--- config.mk ---
export PLATFORM = asap7
export DESIGN_NAME = pool_engine
export DESIGN_NICKNAME = d
export VERILOG_FILES = /design/src/rtl/pool_engine.sv
export SDC_FILE = /design/constraint.sdc
export NUM_CORES = 1
export LEC_CHECK = 0
export ABC_CLOCK_PERIOD_IN_PS = 570
export CAP_MARGIN = 25
export CORE_ASPECT_RATIO = 1.25
export CORE_MARGIN = 1
export CORE_UTILIZATION = 40
export CORNER = TC
export DETAILED_ROUTE_END_ITERATION = 12
export DONT_BUFFER_PORTS = 1
export PLACE_DENSITY_LB_ADDON = 0.05
export SYNTH_ARGS = -nofsm -noshare
export SYNTH_HDL_FRONTEND = slang
export SYNTH_SLANG_ARGS = --single-unit
--- constraint.sdc ---
# times in ps, capacitances in fF
create_clock -name clk_i -period 570 [get_ports clk_i]
set_input_delay 114 -clock clk_i [delete_from_list [all_inputs] [get_ports clk_i]]
set_output_delay 114 -clock clk_i [all_outputs]
set_load 3 [all_outputs]
--- src/rtl/pool_engine.sv ---
// Max-pooling sequencer: streams 2-pixel words from the pooled-feature buffer, reduces each
// window to its signed maximum and writes one value per window to the conv-input buffer.
module pool_engine #(
    parameter int unsigned DATSIZE = 22
) (
    input  logic                   clk_i,
    input  logic                   rst_ni,
    input  logic [3:0]             state_i,
    input  logic                   start_i,
    output logic                   busy_o,
    output logic                   done_o,
    output logic                   rd_en_o,
    output logic [5:0]             rd_y_o,
    output logic [5:0]             rd_x_o,
    output logic [5:0]             rd_c_o,
    output logic                   rd_updown_o,
    input  logic [2*DATSIZE-1:0]   rd_data_i,
    output logic                   wr_en_o,
    output logic [5:0]             wr_y_o,
    output logic [5:0]             wr_x_o,
    output logic [5:0]             wr_c_o,
    output logic [DATSIZE-1:0]     wr_data_o
);

    localparam logic [3:0] Pool1 = 4'b0011;
    localparam logic [3:0] Pool2 = 4'b0101;
    localparam logic [3:0] Pool3 = 4'b0111;

    typedef enum logic [1:0] {StIdle, StRun, StDrain} state_e;

    state_e st_q, st_d;
    logic [3:0] layer_q, layer_d;
    logic [5:0] c_q, c_d, oy_q, oy_d, ox_q, ox_d;
    logic [2:0] k_q, k_d;
    logic       busy_q, busy_d, done_q, done_d;
    logic       rd_en_q, rd_en_d, rd_updown_q, rd_updown_d;
    logic [5:0] rd_y_q, rd_y_d, rd_x_q, rd_x_d, rd_c_q, rd_c_d;
    // Pipeline stage describing the word arriving on rd_data_i this cycle.
    logic       vld_q, vld_d, plast_q, plast_d, pfirst_q, pfirst_d;
    logic [5:0] pc_q, pc_d, poy_q, poy_d, pox_q, pox_d;
    logic signed [DATSIZE-1:0] max_q, max_d;
    logic       wr_en_q, wr_en_d;
    logic [5:0] wr_y_q, wr_y_d, wr_x_q, wr_x_d, wr_c_q, wr_c_d;
    logic [DATSIZE-1:0] wr_data_q, wr_data_d;

    logic [5:0] last_c, last_o;
    logic [2:0] last_k;
    logic       last_read, abort, is8;
    logic signed [DATSIZE-1:0] lo_w, hi_w, wmax_w, fold_w;

    always_comb begin
        last_c = 6'd15;
        last_o = 6'd15;
        last_k = 3'd1;
        if (layer_q == Pool2) begin
            last_c = 6'd31;
            last_o = 6'd7;
        end else if (layer_q == Pool3) begin
            last_c = 6'd63;
            last_o = 6'd1;
            last_k = 3'd7;
        end
    end

    assign lo_w   = rd_data_i[DATSIZE-1:0];
    assign hi_w   = rd_data_i[2*DATSIZE-1:DATSIZE];
    assign wmax_w = (hi_w > lo_w) ? hi_w : lo_w;
    // First word of a window seeds the running max, so all-negative windows stay negative.
    assign fold_w = (pfirst_q || wmax_w > max_q) ? wmax_w : max_q;

    assign last_read = (k_q == last_k) && (ox_q == last_o) && (oy_q == last_o) && (c_q == last_c);
    assign abort     = (st_q != StIdle) && (state_i != layer_q);

    always_comb begin
        st_d      = st_q;
        layer_d   = layer_q;
        c_d       = c_q;
        oy_d      = oy_q;
        ox_d      = ox_q;
        k_d       = k_q;
        done_d    = 1'b0;
        rd_en_d   = 1'b0;
        vld_d     = 1'b0;
        pfirst_d  = (k_q == 3'd0);
        plast_d   = (k_q == last_k);
        pc_d      = c_q;
        poy_d     = oy_q;
        pox_d     = ox_q;
        max_d     = max_q;
        wr_en_d   = 1'b0;
        wr_c_d    = 6'd0;
        wr_y_d    = 6'd0;
        wr_x_d    = 6'd0;
        wr_data_d = '0;

        unique case (st_q)
            StIdle: begin
                if (start_i && (state_i == Pool1 || state_i == Pool2 || state_i == Pool3)) begin
                    st_d    = StRun;
                    layer_d = state_i;
                    c_d     = 6'd0;
                    oy_d    = 6'd0;
                    ox_d    = 6'd0;
                    k_d     = 3'd0;
                    rd_en_d = 1'b1;
                end
            end
            StRun: begin
                vld_d = 1'b1;
                if (last_read) begin
                    st_d = StDrain;
                end else begin
                    rd_en_d = 1'b1;
                    k_d     = k_q + 3'd1;
                    if (k_q == last_k) begin
                        k_d  = 3'd0;
                        ox_d = ox_q + 6'd1;
                        if (ox_q == last_o) begin
                            ox_d = 6'd0;
                            oy_d = oy_q + 6'd1;
                            if (oy_q == last_o) begin
                                oy_d = 6'd0;
                                c_d  = c_q + 6'd1;
                            end
                        end
                    end
                end
            end
            StDrain: begin
                if (wr_en_q) begin
                    st_d   = StIdle;
                    done_d = 1'b1;
                end
            end
            default: st_d = StIdle;
        endcase

        if (vld_q) begin
            max_d = fold_w;
            if (plast_q) begin
                wr_en_d   = 1'b1;
                wr_c_d    = pc_q;
                wr_y_d    = poy_q;
                wr_x_d    = pox_q;
                wr_data_d = fold_w;
            end
        end

        if (abort) begin
            st_d    = StIdle;
            rd_en_d = 1'b0;
            vld_d   = 1'b0;
            wr_en_d = 1'b0;
            done_d  = 1'b0;
            c_d     = 6'd0;
            oy_d    = 6'd0;
            ox_d    = 6'd0;
            k_d     = 3'd0;
        end
    end

    assign is8    = (layer_d == Pool3);
    assign busy_d = (st_d != StIdle);

    always_comb begin
        rd_c_d      = 6'd0;
        rd_y_d      = 6'd0;
        rd_x_d      = 6'd0;
        rd_updown_d = 1'b0;
        if (rd_en_d) begin
            rd_c_d      = c_d;
            rd_y_d      = is8 ? {oy_d[4:0], k_d[2]} : oy_d;
            rd_x_d      = is8 ? {ox_d[4:0], k_d[0]} : ox_d;
            rd_updown_d = is8 ? k_d[1] : k_d[0];
        end
    end

    always_ff @(posedge clk_i or negedge rst_ni) begin
        if (!rst_ni) begin
            st_q        <= StIdle;
            layer_q     <= 4'd0;
            c_q         <= 6'd0;
            oy_q        <= 6'd0;
            ox_q        <= 6'd0;
            k_q         <= 3'd0;
            busy_q      <= 1'b0;
            done_q      <= 1'b0;
            rd_en_q     <= 1'b0;
            rd_y_q      <= 6'd0;
            rd_x_q      <= 6'd0;
            rd_c_q      <= 6'd0;
            rd_updown_q <= 1'b0;
            vld_q       <= 1'b0;
            pfirst_q    <= 1'b0;
            plast_q     <= 1'b0;
            pc_q        <= 6'd0;
            poy_q       <= 6'd0;
            pox_q       <= 6'd0;
            max_q       <= '0;
            wr_en_q     <= 1'b0;
            wr_y_q      <= 6'd0;
            wr_x_q      <= 6'd0;
            wr_c_q      <= 6'd0;
            wr_data_q   <= '0;
        end else begin
            st_q        <= st_d;
            layer_q     <= layer_d;
            c_q         <= c_d;
            oy_q        <= oy_d;
            ox_q        <= ox_d;
            k_q         <= k_d;
            busy_q      <= busy_d;
            done_q      <= done_d;
            rd_en_q     <= rd_en_d;
            rd_y_q      <= rd_y_d;
            rd_x_q      <= rd_x_d;
            rd_c_q      <= rd_c_d;
            rd_updown_q <= rd_updown_d;
            vld_q       <= vld_d;
            pfirst_q    <= pfirst_d;
            plast_q     <= plast_d;
            pc_q        <= pc_d;
            poy_q       <= poy_d;
            pox_q       <= pox_d;
            max_q       <= max_d;
            wr_en_q     <= wr_en_d;
            wr_y_q      <= wr_y_d;
            wr_x_q      <= wr_x_d;
            wr_c_q      <= wr_c_d;
            wr_data_q   <= wr_data_d;
        end
    end

    assign busy_o      = busy_q;
    assign done_o      = done_q;
    assign rd_en_o     = rd_en_q;
    assign rd_y_o      = rd_y_q;
    assign rd_x_o      = rd_x_q;
    assign rd_c_o      = rd_c_q;
    assign rd_updown_o = rd_updown_q;
    assign wr_en_o     = wr_en_q;
    assign wr_y_o      = wr_y_q;
    assign wr_x_o      = wr_x_q;
    assign wr_c_o      = wr_c_q;
    assign wr_data_o   = wr_data_q;

endmodule
# Word level (Yosys, flattened, before mapping)
# Cells that the tools add are included.
[classes]
n_mul = 0
n_reduce_logical = 12
magnitude_cmp = 2
n_shift = 0
eq_ne = 13
n_div = 0
muxes = 67
add_sub_neg = 4
bitwise_logic = 0
[ops]
columns = ["cell", "n"]
rows = [
  ["2-to-1 mux 6 bit", 30],
  ["2-to-1 mux 22 bit", 4],
  ["> comparator 22 bit", 2],
  ["case mux 6 bit (2 select lines)", 3],
  ["equality test 4 x 3 -> 1 bit (second input constant)", 5],
  ["adder 6 x 1 -> 6 bit (second input constant)", 3],
  ["equality test 6 bit", 3],
  ["2-to-1 mux 3 bit", 6],
  ["2-to-1 mux 4 bit", 4],
  ["2-to-1 mux 1 bit", 13],
  ["2-to-1 mux 2 bit", 4],
  ["case mux 2 bit (3 select lines)", 1],
  ["case mux 3 bit (2 select lines)", 1],
  ["logical AND 1 bit", 5],
  ["equality test 4 x 2 -> 1 bit (second input constant)", 1],
  ["inequality test 4 bit", 1],
  ["nonzero test 2 bit", 2],
  ["adder 3 x 1 -> 3 bit (second input constant)", 1],
  ["equality test 3 bit", 1],
  ["logical NOT 3 bit", 1],
  ["logical OR 1 bit", 3],
  ["equality test 2 x 1 -> 1 bit (second input constant)", 1],
  ["equality test 2 bit (second input constant)", 1],
  ["logical NOT 2 bit", 1],
  ["case mux 1 bit (2 select lines)", 1],
]
[totals]
romBits = 0
out_inout_bits = 63
ramBits = 0
reg_bits = 133
word_cells = 123
latch_bits = 0
in_bits = 51
mem_count = 0

# Longest topological paths before layout
# Gate-level depths: netlist of the first run.
[logic_depth]
depth_word = 12
depth_mapped = 19
depth_no_buf = 14

# Worst setup path before layout of the first run
# OpenSTA, ideal clock, no wires.
[synth_path]
path_type = "input port to flip-flop"
startpoint = "in rd_data_i[38]"
endpoint = "reg max_q[10]"
required_ps = 551.2
path_stages = 18
setup_time_ps = 18.8
path_slack_ps = -48.2
t_arrival_ps = 599.4
n_path_buf = 4
cell_sequence = "XNOR2x2 -> OA211x2 -> AND4x1 -> AND4x2 -> AOI22x1 -> BUFx6f -> OA211x2 -> AO21x2 -> XOR2x2 -> AND4x1 -> AND4x1 -> AOI21x1 -> AO32x1 -> BUFx6f -> BUFx12f -> BUFx12f -> OAI21x1 -> OA21x2"
[synth_via]
elab_chain_cells = 5
[synth_rtl]
columns = ["item", "line", "text"]
rows = [
  ["start: declaration", "17", "input logic [2*DATSIZE-1:0] rd_data_i,"],
  ["> comparator 22 bit", "67", "assign wmax_w = (hi_w > lo_w) ? hi_w : lo_w;"],
  ["2-to-1 mux 22 bit *", "67", ""],
  ["> comparator 22 bit", "69", "assign fold_w = (pfirst_q || wmax_w > max_q) ? wmax_w : max_q;"],
  ["logical OR 1 bit", "69", ""],
  ["2-to-1 mux 22 bit *", "69", ""],
  ["end signal: assignment", "225", "max_q <= max_d;"],
  ["end: declaration", "41", "logic signed [DATSIZE-1:0] max_q, max_d;"],
]
# Every way passes the cells marked *; elsewhere a longest branch is shown, timed or not.
# A chain may end at the register's enable or synchronous reset.

# Worst setup path after layout of the first run
[layout_path]
startpoint = "in rd_data_i[38]"
endpoint = "reg wr_data_q[7], in the netlist wr_data_o[7]"
[layout_via]
elab_chain_cells = 7
[layout_rtl]
columns = ["item", "line", "text"]
rows = [
  ["> comparator 22 bit", "67", ""],
  ["2-to-1 mux 22 bit *", "67", ""],
  ["> comparator 22 bit", "69", ""],
  ["logical OR 1 bit", "69", ""],
  ["2-to-1 mux 22 bit *", "69", ""],
  ["2-to-1 mux 22 bit *", "140", "if (plast_q) begin"],
  ["2-to-1 mux 22 bit *", "138", "if (vld_q) begin"],
  ["via wr_data_d[7]", "44", "logic [DATSIZE-1:0] wr_data_q, wr_data_d;"],
  ["end signal: assignment", "230", "wr_data_q <= wr_data_d;"],
  ["end: declaration", "44", ""],
]
# Mark *: on every way through the listed nets, which the timed path passes. The rest lies on a longest branch.

==> out/qor.yml, run 1 <==
seq_area_frac_synth_pct: 43.97
powerDensity_nw_per_um2: 7471
status: "finished, violations left"
crit_arrival_ps: 631
cp_max_fo: 7
clk_pin_slew_ps: 16
fp.dieH_um: 20.86
layout-drive-gt1-share_pct: 32.76
cts_tree: "done"
grt_pass1_vias: 7481
layout.nets: 1030
die_w_um: 17.09
grt_usage_pct: 8.953
netlist_instances: 804
cp-start-kind: "input port"
rrSetupSlack_ps: 47
ys.warnings.count: 1
cts_root_buf: "BUFx4"
numCtsBuffers: 17
reg2regPathDepth: 13
hold_viol: 0
synthFlopType: "DFFASRHQNx1"
whs_ps: 4.974
finalSetupViolCount: 3
avgViaCountPerCell: 7.144
post_synth_num_cell_types: 42
yosysTopAreaCell: "DFFASRHQNx1"
worstMarginPinSlew_ps: 267.4
hold_buffers: 0
end_kind: "flop"
num_io_pins: 114
drc_errors: 0
die_area_um2: 356.4
timing.fmax_mhz: 1752
overflow: 0
hold_path_class: "in2async"
crit_type: "in2reg"
ant_nets: 0
netlist.area_leader.share_pct: 43.97
vdd_drop_max_mv: 2.192
avgSynthCellArea_um2: 0.1415
post-route-period-util_pct: 100.1
start_util_pct: 40.69
detail_route.wirelength_mm: 2.707
row_count: 69
grt_pass1_wl_mm: 3.983
slew_headroom_pct: 16.42
period_needed_ps: 570.7
ys_ff_latch: 132
async_flop_share_pct: 100.0
diodes: 0
core_um2: 279.7
wire_per_inst_um: 2.396
r2r-start: "layer_q[0]"
gp_congestion: 0.5974
drtIter0Drc: 164
setup-tns-final_ps: -0.9013
vias: 8073
slew_violations: 0
syn_area_um2: 113.8
first_pass_iters: 4
layoutNonFillerInstCount: 1130
leakage_uw: 0.09161
mostFrequentLayoutCells: "DFFASRHQNx1, TIEHIx1, INVx1, OA211x2, AO21x1"
syn_to_final_growth_pct: 15.64
p_total_uw: 983.1
cp.required_ps: 630
violations: "setup timing"
timing.final.ws_setup_ps: -0.6789
dp_hpwl_mm: 1.965
cap_violations: 0
regToRegEndpoint: "rd_y_o[2]"
grt_max_degree: 133
htree_levels: 4
dp.cells: 1079
rsz0062_at_grt: "yes"
dp_worst_setup_slack_ps: -85.37
skew_ps: 6.612
clock_path_buffers: 2
clkLatencyLatePin_ps: 85
cts.sinks: 132
synth.area.top_cells: "DFFASRHQNx1, OA211x2, INVx1"
port_buffers: 0
## area by class of cell
class	count	area [µm²]
timing repair buffer	61	6.459
sequential	132	50.04
tap	138	4.024
fill	1508	148.1
multi-input combinational	509	54.51
tie	132	5.774
inverter	126	5.511
clock buffer	23	4.243
clock inverter	9	1.035
## where the power goes
group | total [µW] | internal [µW] | switching [µW]
sequential | 298 | 237 | 61.2
clock | 276 | 159 | 117
combinational | 409 | 209 | 200
total | 983 | 604 | 379
## worst max path at each step
stage,startpoint,endpoint,slack [ps],cells past startpoint
after detailed placement,rd_data_i[19],wr_data_o[7],-85,16
after floorplan,rd_data_i[19],max_q[10],-42,18
after global routing,rd_data_i[38],wr_data_o[7],-5,18
final,rd_data_i[38],wr_data_o[7],-0.7,16
after global placement,rd_data_i[19],wr_data_o[7],-77,16
after CTS,rd_data_i[19],wr_data_o[7],-0.1,16
## metal layers
metal  vias up  GRT usage [%]  routed length (µm)
M1        2941              -                   -
M2        4646          17.07                 882
M3         387          20.81                1518
M4          95          2.468                 199
M5           2          2.749                 100
M6           2              0                   0
M7           -              0                   5
## cell families (layout without fill, tap and decap cells)
kind of cell | after synthesis | count (layout) | share of synthesized area (%)
fa+ha+maj | 12 | 12 | 1.384
other cells | 1 | 132 | 0.03844
simple gates | 227 | 229 | 18.30
flops | 132 | 132 | 43.97
compound gates | 232 | 234 | 22.82
xor+xnor | 34 | 34 | 4.805
buf+inv | 166 | 219 | 8.687
## cells in the mapped netlist, types with 6 or more instances
library cell,count
DFFASRHQNx1,132
INVx1,126
OA211x2,55
AO21x1,51
AND2x2,47
NAND2x1,43
OA21x2,43
NOR2x1,38
OAI21x1,31
AND3x1,28
BUFx2,23
OR2x2,21
XNOR2x2,20
AND4x1,16
OR3x1,16
AOI21x1,14
XOR2x2,13
MAJx2,12
BUFx6f,11
AO221x1,7
AND5x1,6
AO22x1,6
## repair_timing
item,4_1_cts,5_1_grt
gates resized for setup,0,21
gates cloned,0,10
pin swaps,1,10
endpoints found under the setup margin,7,43
setup buffers,0,9
## worst max-delay path, cell delays in order
cell and delay [ps]:
XNOR2x2 28, OA211x2 29, AND4x1 36, AND4x2 39, AOI22x1 20, BUFx3 27
OA211x2 36, AO21x1 29, XOR2x2 37, AND4x2 41, AND4x1 40, AOI21x1 16
AO32x2 58, BUFx6f 32, NAND2x1 12, OA211x2 29
## metrics by stage
step           instance area [µm²]  utilization [%]
2_1_floorplan                119.8                -
3_3_place_gp                 123.9            44.29
3_5_place_dp                 123.9            44.29
4_1_cts                      129.1            46.17
5_1_grt                      131.6            47.05
6_report                     131.6            47.05
Power figures use the tool's default switching activity.
==> run 2: changes to the inputs <==
--- a/config.mk
+++ b/config.mk
@@ -13,7 +13,10 @@
 export CORNER = TC
 export DETAILED_ROUTE_END_ITERATION = 12
 export DONT_BUFFER_PORTS = 1
+export GPL_TIMING_DRIVEN = 0
 export PLACE_DENSITY_LB_ADDON = 0.05
+export REMOVE_ABC_BUFFERS = 1
+export SKIP_LAST_GASP = 1
 export SYNTH_ARGS = -nofsm -noshare
 export SYNTH_HDL_FRONTEND = slang
 export SYNTH_SLANG_ARGS = --single-unit
==> out/qor.yml, run 2 (synthesized netlist as in run 1, its figures left out) <==
status: "finished, violations left"
violations: "setup timing"
dp_hpwl_mm: 1.806  # -8.1%
powerDensity_nw_per_um2: 7566  # +1.3%
vias: 8102  # +0.36%
wire_per_inst_um: 2.434  # +1.6%
grt_pass1_vias: 7521  # +0.53%
die_w_um: 17.09  # unchanged
dp.cells: 1035  # -4.1%
diodes: 0  # unchanged
start_util_pct: 40.69  # unchanged
clkLatencyLatePin_ps: 87  # +3 ps
period_needed_ps: 589.9  # +19.18 ps
row_count: 69  # unchanged
first_pass_iters: 4  # unchanged
mostFrequentLayoutCells: "DFFASRHQNx1, TIEHIx1, INVx1, OA211x2, AO21x1"
syn_to_final_growth_pct: 14.75
vdd_drop_max_mv: 2.645  # +21%
grt_pass1_wl_mm: 4.053  # +1.8%
clock_path_buffers: 2  # unchanged
whs_ps: 6.401  # +1.427 ps
rsz0062_at_grt: "yes"
cts_tree: "done"
detail_route.wirelength_mm: 2.692  # -0.55%
leakage_uw: 0.09030  # -1.4%
port_buffers: 0  # unchanged
layout-drive-gt1-share_pct: 31.82  # -0.94 points
worstPathCellList: "XNOR2x2 > OA211x2 > AND4x2 > AND4x2 > AO221x1 > OA211x2 > AO21x1 > OA22x2 > AND4x1 > AND4x1 > AOI21x1 > AO32x2 > BUFx6f > BUFx16f > NAND2x1 > OA211x2"
cpMostUsedCell: "OA211x2"
max_stage_delay_ps: 68  # +9 ps
clk_pin_slew_ps: 15  # about the same
cp.required_ps: 630  # about the same
gp_congestion: 0.5585  # -6.5%
skew_ps: 7.801  # +1.189 ps
overflow: 0  # unchanged
die_area_um2: 356.4  # unchanged
grt_usage_pct: 9.125  # +0.17 points
timing.fmax_mhz: 1695  # -3.3%
grt_max_degree: 133  # unchanged
numCtsBuffers: 17  # unchanged
avgViaCountPerCell: 7.325  # +2.5%
core_um2: 279.7  # unchanged
post-route-period-util_pct: 103.5  # +3.4 points
htree_levels: 4  # unchanged
crit_type: "in2reg"
layoutNonFillerInstCount: 1106  # -2.1%
cap_violations: 0  # unchanged
worstMarginPinSlew_ps: 166.3  # -101.1 ps
cts_root_buf: "BUFx4"
cp_max_fo: 18  # +11
fp.dieH_um: 20.86  # unchanged
crit_arrival_ps: 650  # +19 ps
finalSetupViolCount: 43  # +40
hold_path_class: "in2async"
timing.final.ws_setup_ps: -19.86  # -19.18 ps
cp-start-kind: "input port"
hold_viol: 0  # unchanged
num_io_pins: 114  # unchanged
drc_errors: 0  # unchanged
ant_nets: 0  # unchanged
drtIter0Drc: 151  # -7.9%
slew_headroom_pct: 48.03  # +32 points
end_kind: "flop"
layout.nets: 1007  # -2.2%
slew_violations: 0  # unchanged
crit_slowest_cell: "AO221x1"
cts.sinks: 132  # unchanged
[run 2: path summary, 6_finish.rpt]
| check | start | end | slack [ps] | depth (start not counted) |
|---|---|---|---|---|
| worst max-delay path | rd_data_i[38] | wr_data_o[3] | -20 | 16 |
| worst min-delay path | rst_ni | max_q[1] | 6 | 0 |
| worst max register to register | layer_q[3] | rd_y_o[4] | 40 | 13 |
| worst min register to register | poy_q[4] | wr_y_o[4] | 49 | 1 |
| max in group asynchronous | rst_ni | pc_q[4] | 479 | 1 |
| min in group clk_i | state_i[1] | layer_q[1] | 34 | 1 |
[run 2: final cells by class]
class | count | area (µm²)
sequential | 132 | 50.04
tie | 132 | 5.774
fill | 1485 | 149.1
timing repair buffer | 33 | 4.432
clock buffer | 22 | 4.330
multi-input combinational | 514 | 55.65
tap | 138 | 4.024
inverter | 126 | 5.511
clock inverter | 9 | 0.8165
[run 2: per-stage QoR]
step	util (%)	setup TNS, ps	instance area [µm²]	total power (µW)	worst slack [ps]
5_1_grt	46.69	-752.7	130.6	1022	-24.34
3_5_place_dp	42.82	-11278	119.7	661.7	-265.8
2_1_floorplan	-	-16057	115.2	609.2	-385.7
6_report	46.69	-546.9	130.6	987.9	-19.86
4_1_cts	46.13	-327.0	129.0	976.5	-11.79
3_3_place_gp	42.61	-21440	119.2	651.9	-513.0
[run 2: where the power goes]
part / total, µW / leakage (µW) / internal [µW] / switching (µW)
combinational: 408 / 0.0631 / 204 / 205
clock: 281 / 0.00740 / 164 / 117
sequential: 299 / 0.0198 / 237 / 61.7
total: 988 / 0.0903 / 605 / 383
[run 2: metal layers]
metal / vias up / wire (µm) / GRT usage (%)
M6: 0 / 0 / 0
M2: 4622 / 885 / 17.59
M3: 481 / 1487 / 20.96
M7: - / 0 / 0
M1: 2906 / - / -
M4: 93 / 227 / 2.871
M5: 0 / 92 / 2.579
[run 2: repair_timing]
item	4_1_cts	5_1_grt
setup buffers	21	2
resized for setup	14	7
hold buffers	0	2
gates cloned	11	1
pin swaps	5	2
setup endpoints to repair	44	42
endpoints found under the hold margin	0	10
[run 2: critical path, delay by kind of cell]
family	cells	cell delay, ps
AO/OA/AOI/OAI	8	283
XOR/XNOR	1	26
buffers and inverters	2	49
AND/OR/NAND/NOR	5	167
==> run 3: changes to the inputs <==
--- a/config.mk
+++ b/config.mk
@@ -14,7 +14,7 @@
 export DETAILED_ROUTE_END_ITERATION = 12
 export DONT_BUFFER_PORTS = 1
 export GPL_TIMING_DRIVEN = 0
-export PLACE_DENSITY_LB_ADDON = 0.05
+export PLACE_DENSITY_LB_ADDON = 0.2
 export REMOVE_ABC_BUFFERS = 1
 export SKIP_LAST_GASP = 1
 export SYNTH_ARGS = -nofsm -noshare
==> out/qor.yml, run 3 (synthesized netlist as in run 1, its figures left out) <==
status: "finished, violations left"
violations: "setup timing"
post-route-period-util_pct: 102.4  # -1.1 points
seq_area_um2: 50.04  # unchanged
cpMostUsedCell: "OA211x2"
dp_hpwl_mm: 1.751  # -3.1%
reg2regPathDepth: 13  # unchanged
avgViaCountPerCell: 7.208  # -1.6%
setup-tns-final_ps: -384.4  # +162.6 ps
grt_pass1_vias: 7252  # -3.6%
timing.fmax_mhz: 1714  # +1.1%
start_util_pct: 40.69  # unchanged
port_buffers: 0  # unchanged
leakage_uw: 0.09298  # +3.0%
mostFrequentLayoutCells: "DFFASRHQNx1, TIEHIx1, INVx1, OA211x2, AO21x1"
period_needed_ps: 583.5  # -6.359 ps
wire_per_inst_um: 2.425  # -0.36%
die_w_um: 17.09  # unchanged
cp-start-kind: "input port"
num_io_pins: 114  # unchanged
cp_max_fo: 8  # -10
clock_path_buffers: 2  # unchanged
worstMarginPinSlew_ps: 179.7  # +13.43 ps
gp_congestion: 0.5457  # -2.3%
end_kind: "flop"
timing.final.ws_setup_ps: -13.50  # +6.359 ps
ant_nets: 0  # unchanged
layoutNonFillerInstCount: 1117  # +0.99%
numCtsBuffers: 17  # unchanged
cap_violations: 0  # unchanged
htree_levels: 4  # unchanged
max_stage_delay_ps: 48  # -20 ps
die_area_um2: 356.4  # unchanged
layout.nets: 1017  # +0.99%
detail_route.wirelength_mm: 2.709  # +0.63%
slew_headroom_pct: 43.83  # -4.2 points
grt_pass1_wl_mm: 3.987  # -1.6%
vias: 8051  # -0.63%
drc_errors: 0  # unchanged
crit_slowest_cell: "AND4x2"
grt_usage_pct: 9.176  # +0.051 points
clkLatencyLatePin_ps: 87  # about the same
core_um2: 279.7  # unchanged
diodes: 0  # unchanged
skew_ps: 7.413  # -0.3886 ps
grt_max_degree: 133  # unchanged
fillers: 1485  # unchanged
path_depth: 17  # +1
path_delay_family: "compound AO/OA/AOI/OAI gates"
cts.sinks: 132  # unchanged
crit_type: "in2reg"
hold_viol: 0  # unchanged
drtIter0Drc: 174  # +15%
crit_arrival_ps: 644  # -6 ps
finalSetupViolCount: 42  # -2.3%
cts_tree: "done"
slew_violations: 0  # unchanged
critPathBufInv: 3  # +1
rsz0062_at_grt: "yes"
multi_input_area_um2: 55.75  # +0.18%
syn_to_final_growth_pct: 17.18
overflow: 0  # unchanged
worstPathCellList: "XNOR2x2 > OA211x2 > AND4x2 > AND4x2 > AO221x2 > BUFx6f > OA211x2 > AO21x2 > XNOR2x2 > OR4x1 > AO211x2 > AO21x1 > AO32x2 > BUFx6f > BUFx16f > NAND2x1 > OA211x2"
layout-drive-gt1-share_pct: 32.79  # +0.97 points
powerDensity_nw_per_um2: 7657  # +1.2%
vdd_drop_max_mv: 2.186  # -17%
first_pass_iters: 4  # unchanged
clk_pin_slew_ps: 17  # +2 ps
hold_path_class: "in2async"
cts_root_buf: "BUFx4"
row_count: 69  # unchanged
fp.dieH_um: 20.86  # unchanged
dp.cells: 1037  # +0.19%
cp.required_ps: 631  # about the same
[run 3: cell count changes in the layout (fill, tap and decap cells not counted), sizes merged]
| cell | change |
|---|---|
| BUF | +9 |
| AO32 | +1 |
| AOI22 | -1 |
| CKINVDC | +6 |
| INV | -4 |
[run 3: per-stage QoR]
| step | setup slack (ps) | utilization [%] | hold WS, ps | total power, µW | instance area [µm²] |
|---|---|---|---|---|---|
| CTS | -5.152 | 47.19 | 0.9429 | 1008 | 132.0 |
| global placement | -537.8 | 42.61 | 53.36 | 655.2 | 119.2 |
| floorplan | -385.7 | - | 53.12 | 609.2 | 115.2 |
| global route | -12.90 | 47.68 | 0.4901 | 1054 | 133.3 |
| finish | -13.50 | 47.68 | 6.945 | 1021 | 133.3 |
| detailed placement | -275.6 | 42.95 | 53.38 | 664.2 | 120.1 |
[run 3: what timing repair did]
item / in CTS / in global routing
setup buffers: 28 / 4
pin swaps: 21 / 10
hold endpoints to repair: 0 / 3
gates resized for setup: 20 / 11
cloned: 12 / 2
endpoints found under the setup margin: 44 / 43
hold buffers: 0 / 2
[run 3: power breakdown]
group	internal, µW	switching [µW]	leakage, µW	total, µW
Clock	165	131	0.00782	296
Combinational	218	206	0.0653	425
Sequential	237	63.4	0.0198	300
[run 3: final timing paths]
| path | from | endpoint | slack [ps] |
|---|---|---|---|
| worst max register to register | layer_q[3] | rd_y_o[4] | 53 |
| min in group clk_i | state_i[1] | layer_q[1] | 32 |
| worst min-delay path | rst_ni | max_q[8] | 7 |
| worst max-delay path | rd_data_i[40] | wr_data_o[15] | -14 |
| max in group asynchronous | rst_ni | c_q[0] | 507 |
| worst min register to register | poy_q[4] | wr_y_o[4] | 48 |
[run 3: cell type report]
cell class,instances,share of cell area (%)
well taps,138,3.018
clock buffers,21,3.138
multi-input cells,514,41.81
inverters,126,4.133
tie cells,132,4.330
repair buffers,43,4.177
clock inverters,11,1.870
flip-flops and latches,132,37.52
[run 3: layer usage]
metal	track usage (%)	wire, µm	up-vias
M1	-	-	2928
M2	17.81	878	4613
M3	20.65	1485	418
M4	2.737	225	90
M5	3.201	119	2
M6	0	0	0
M7	0	0	-
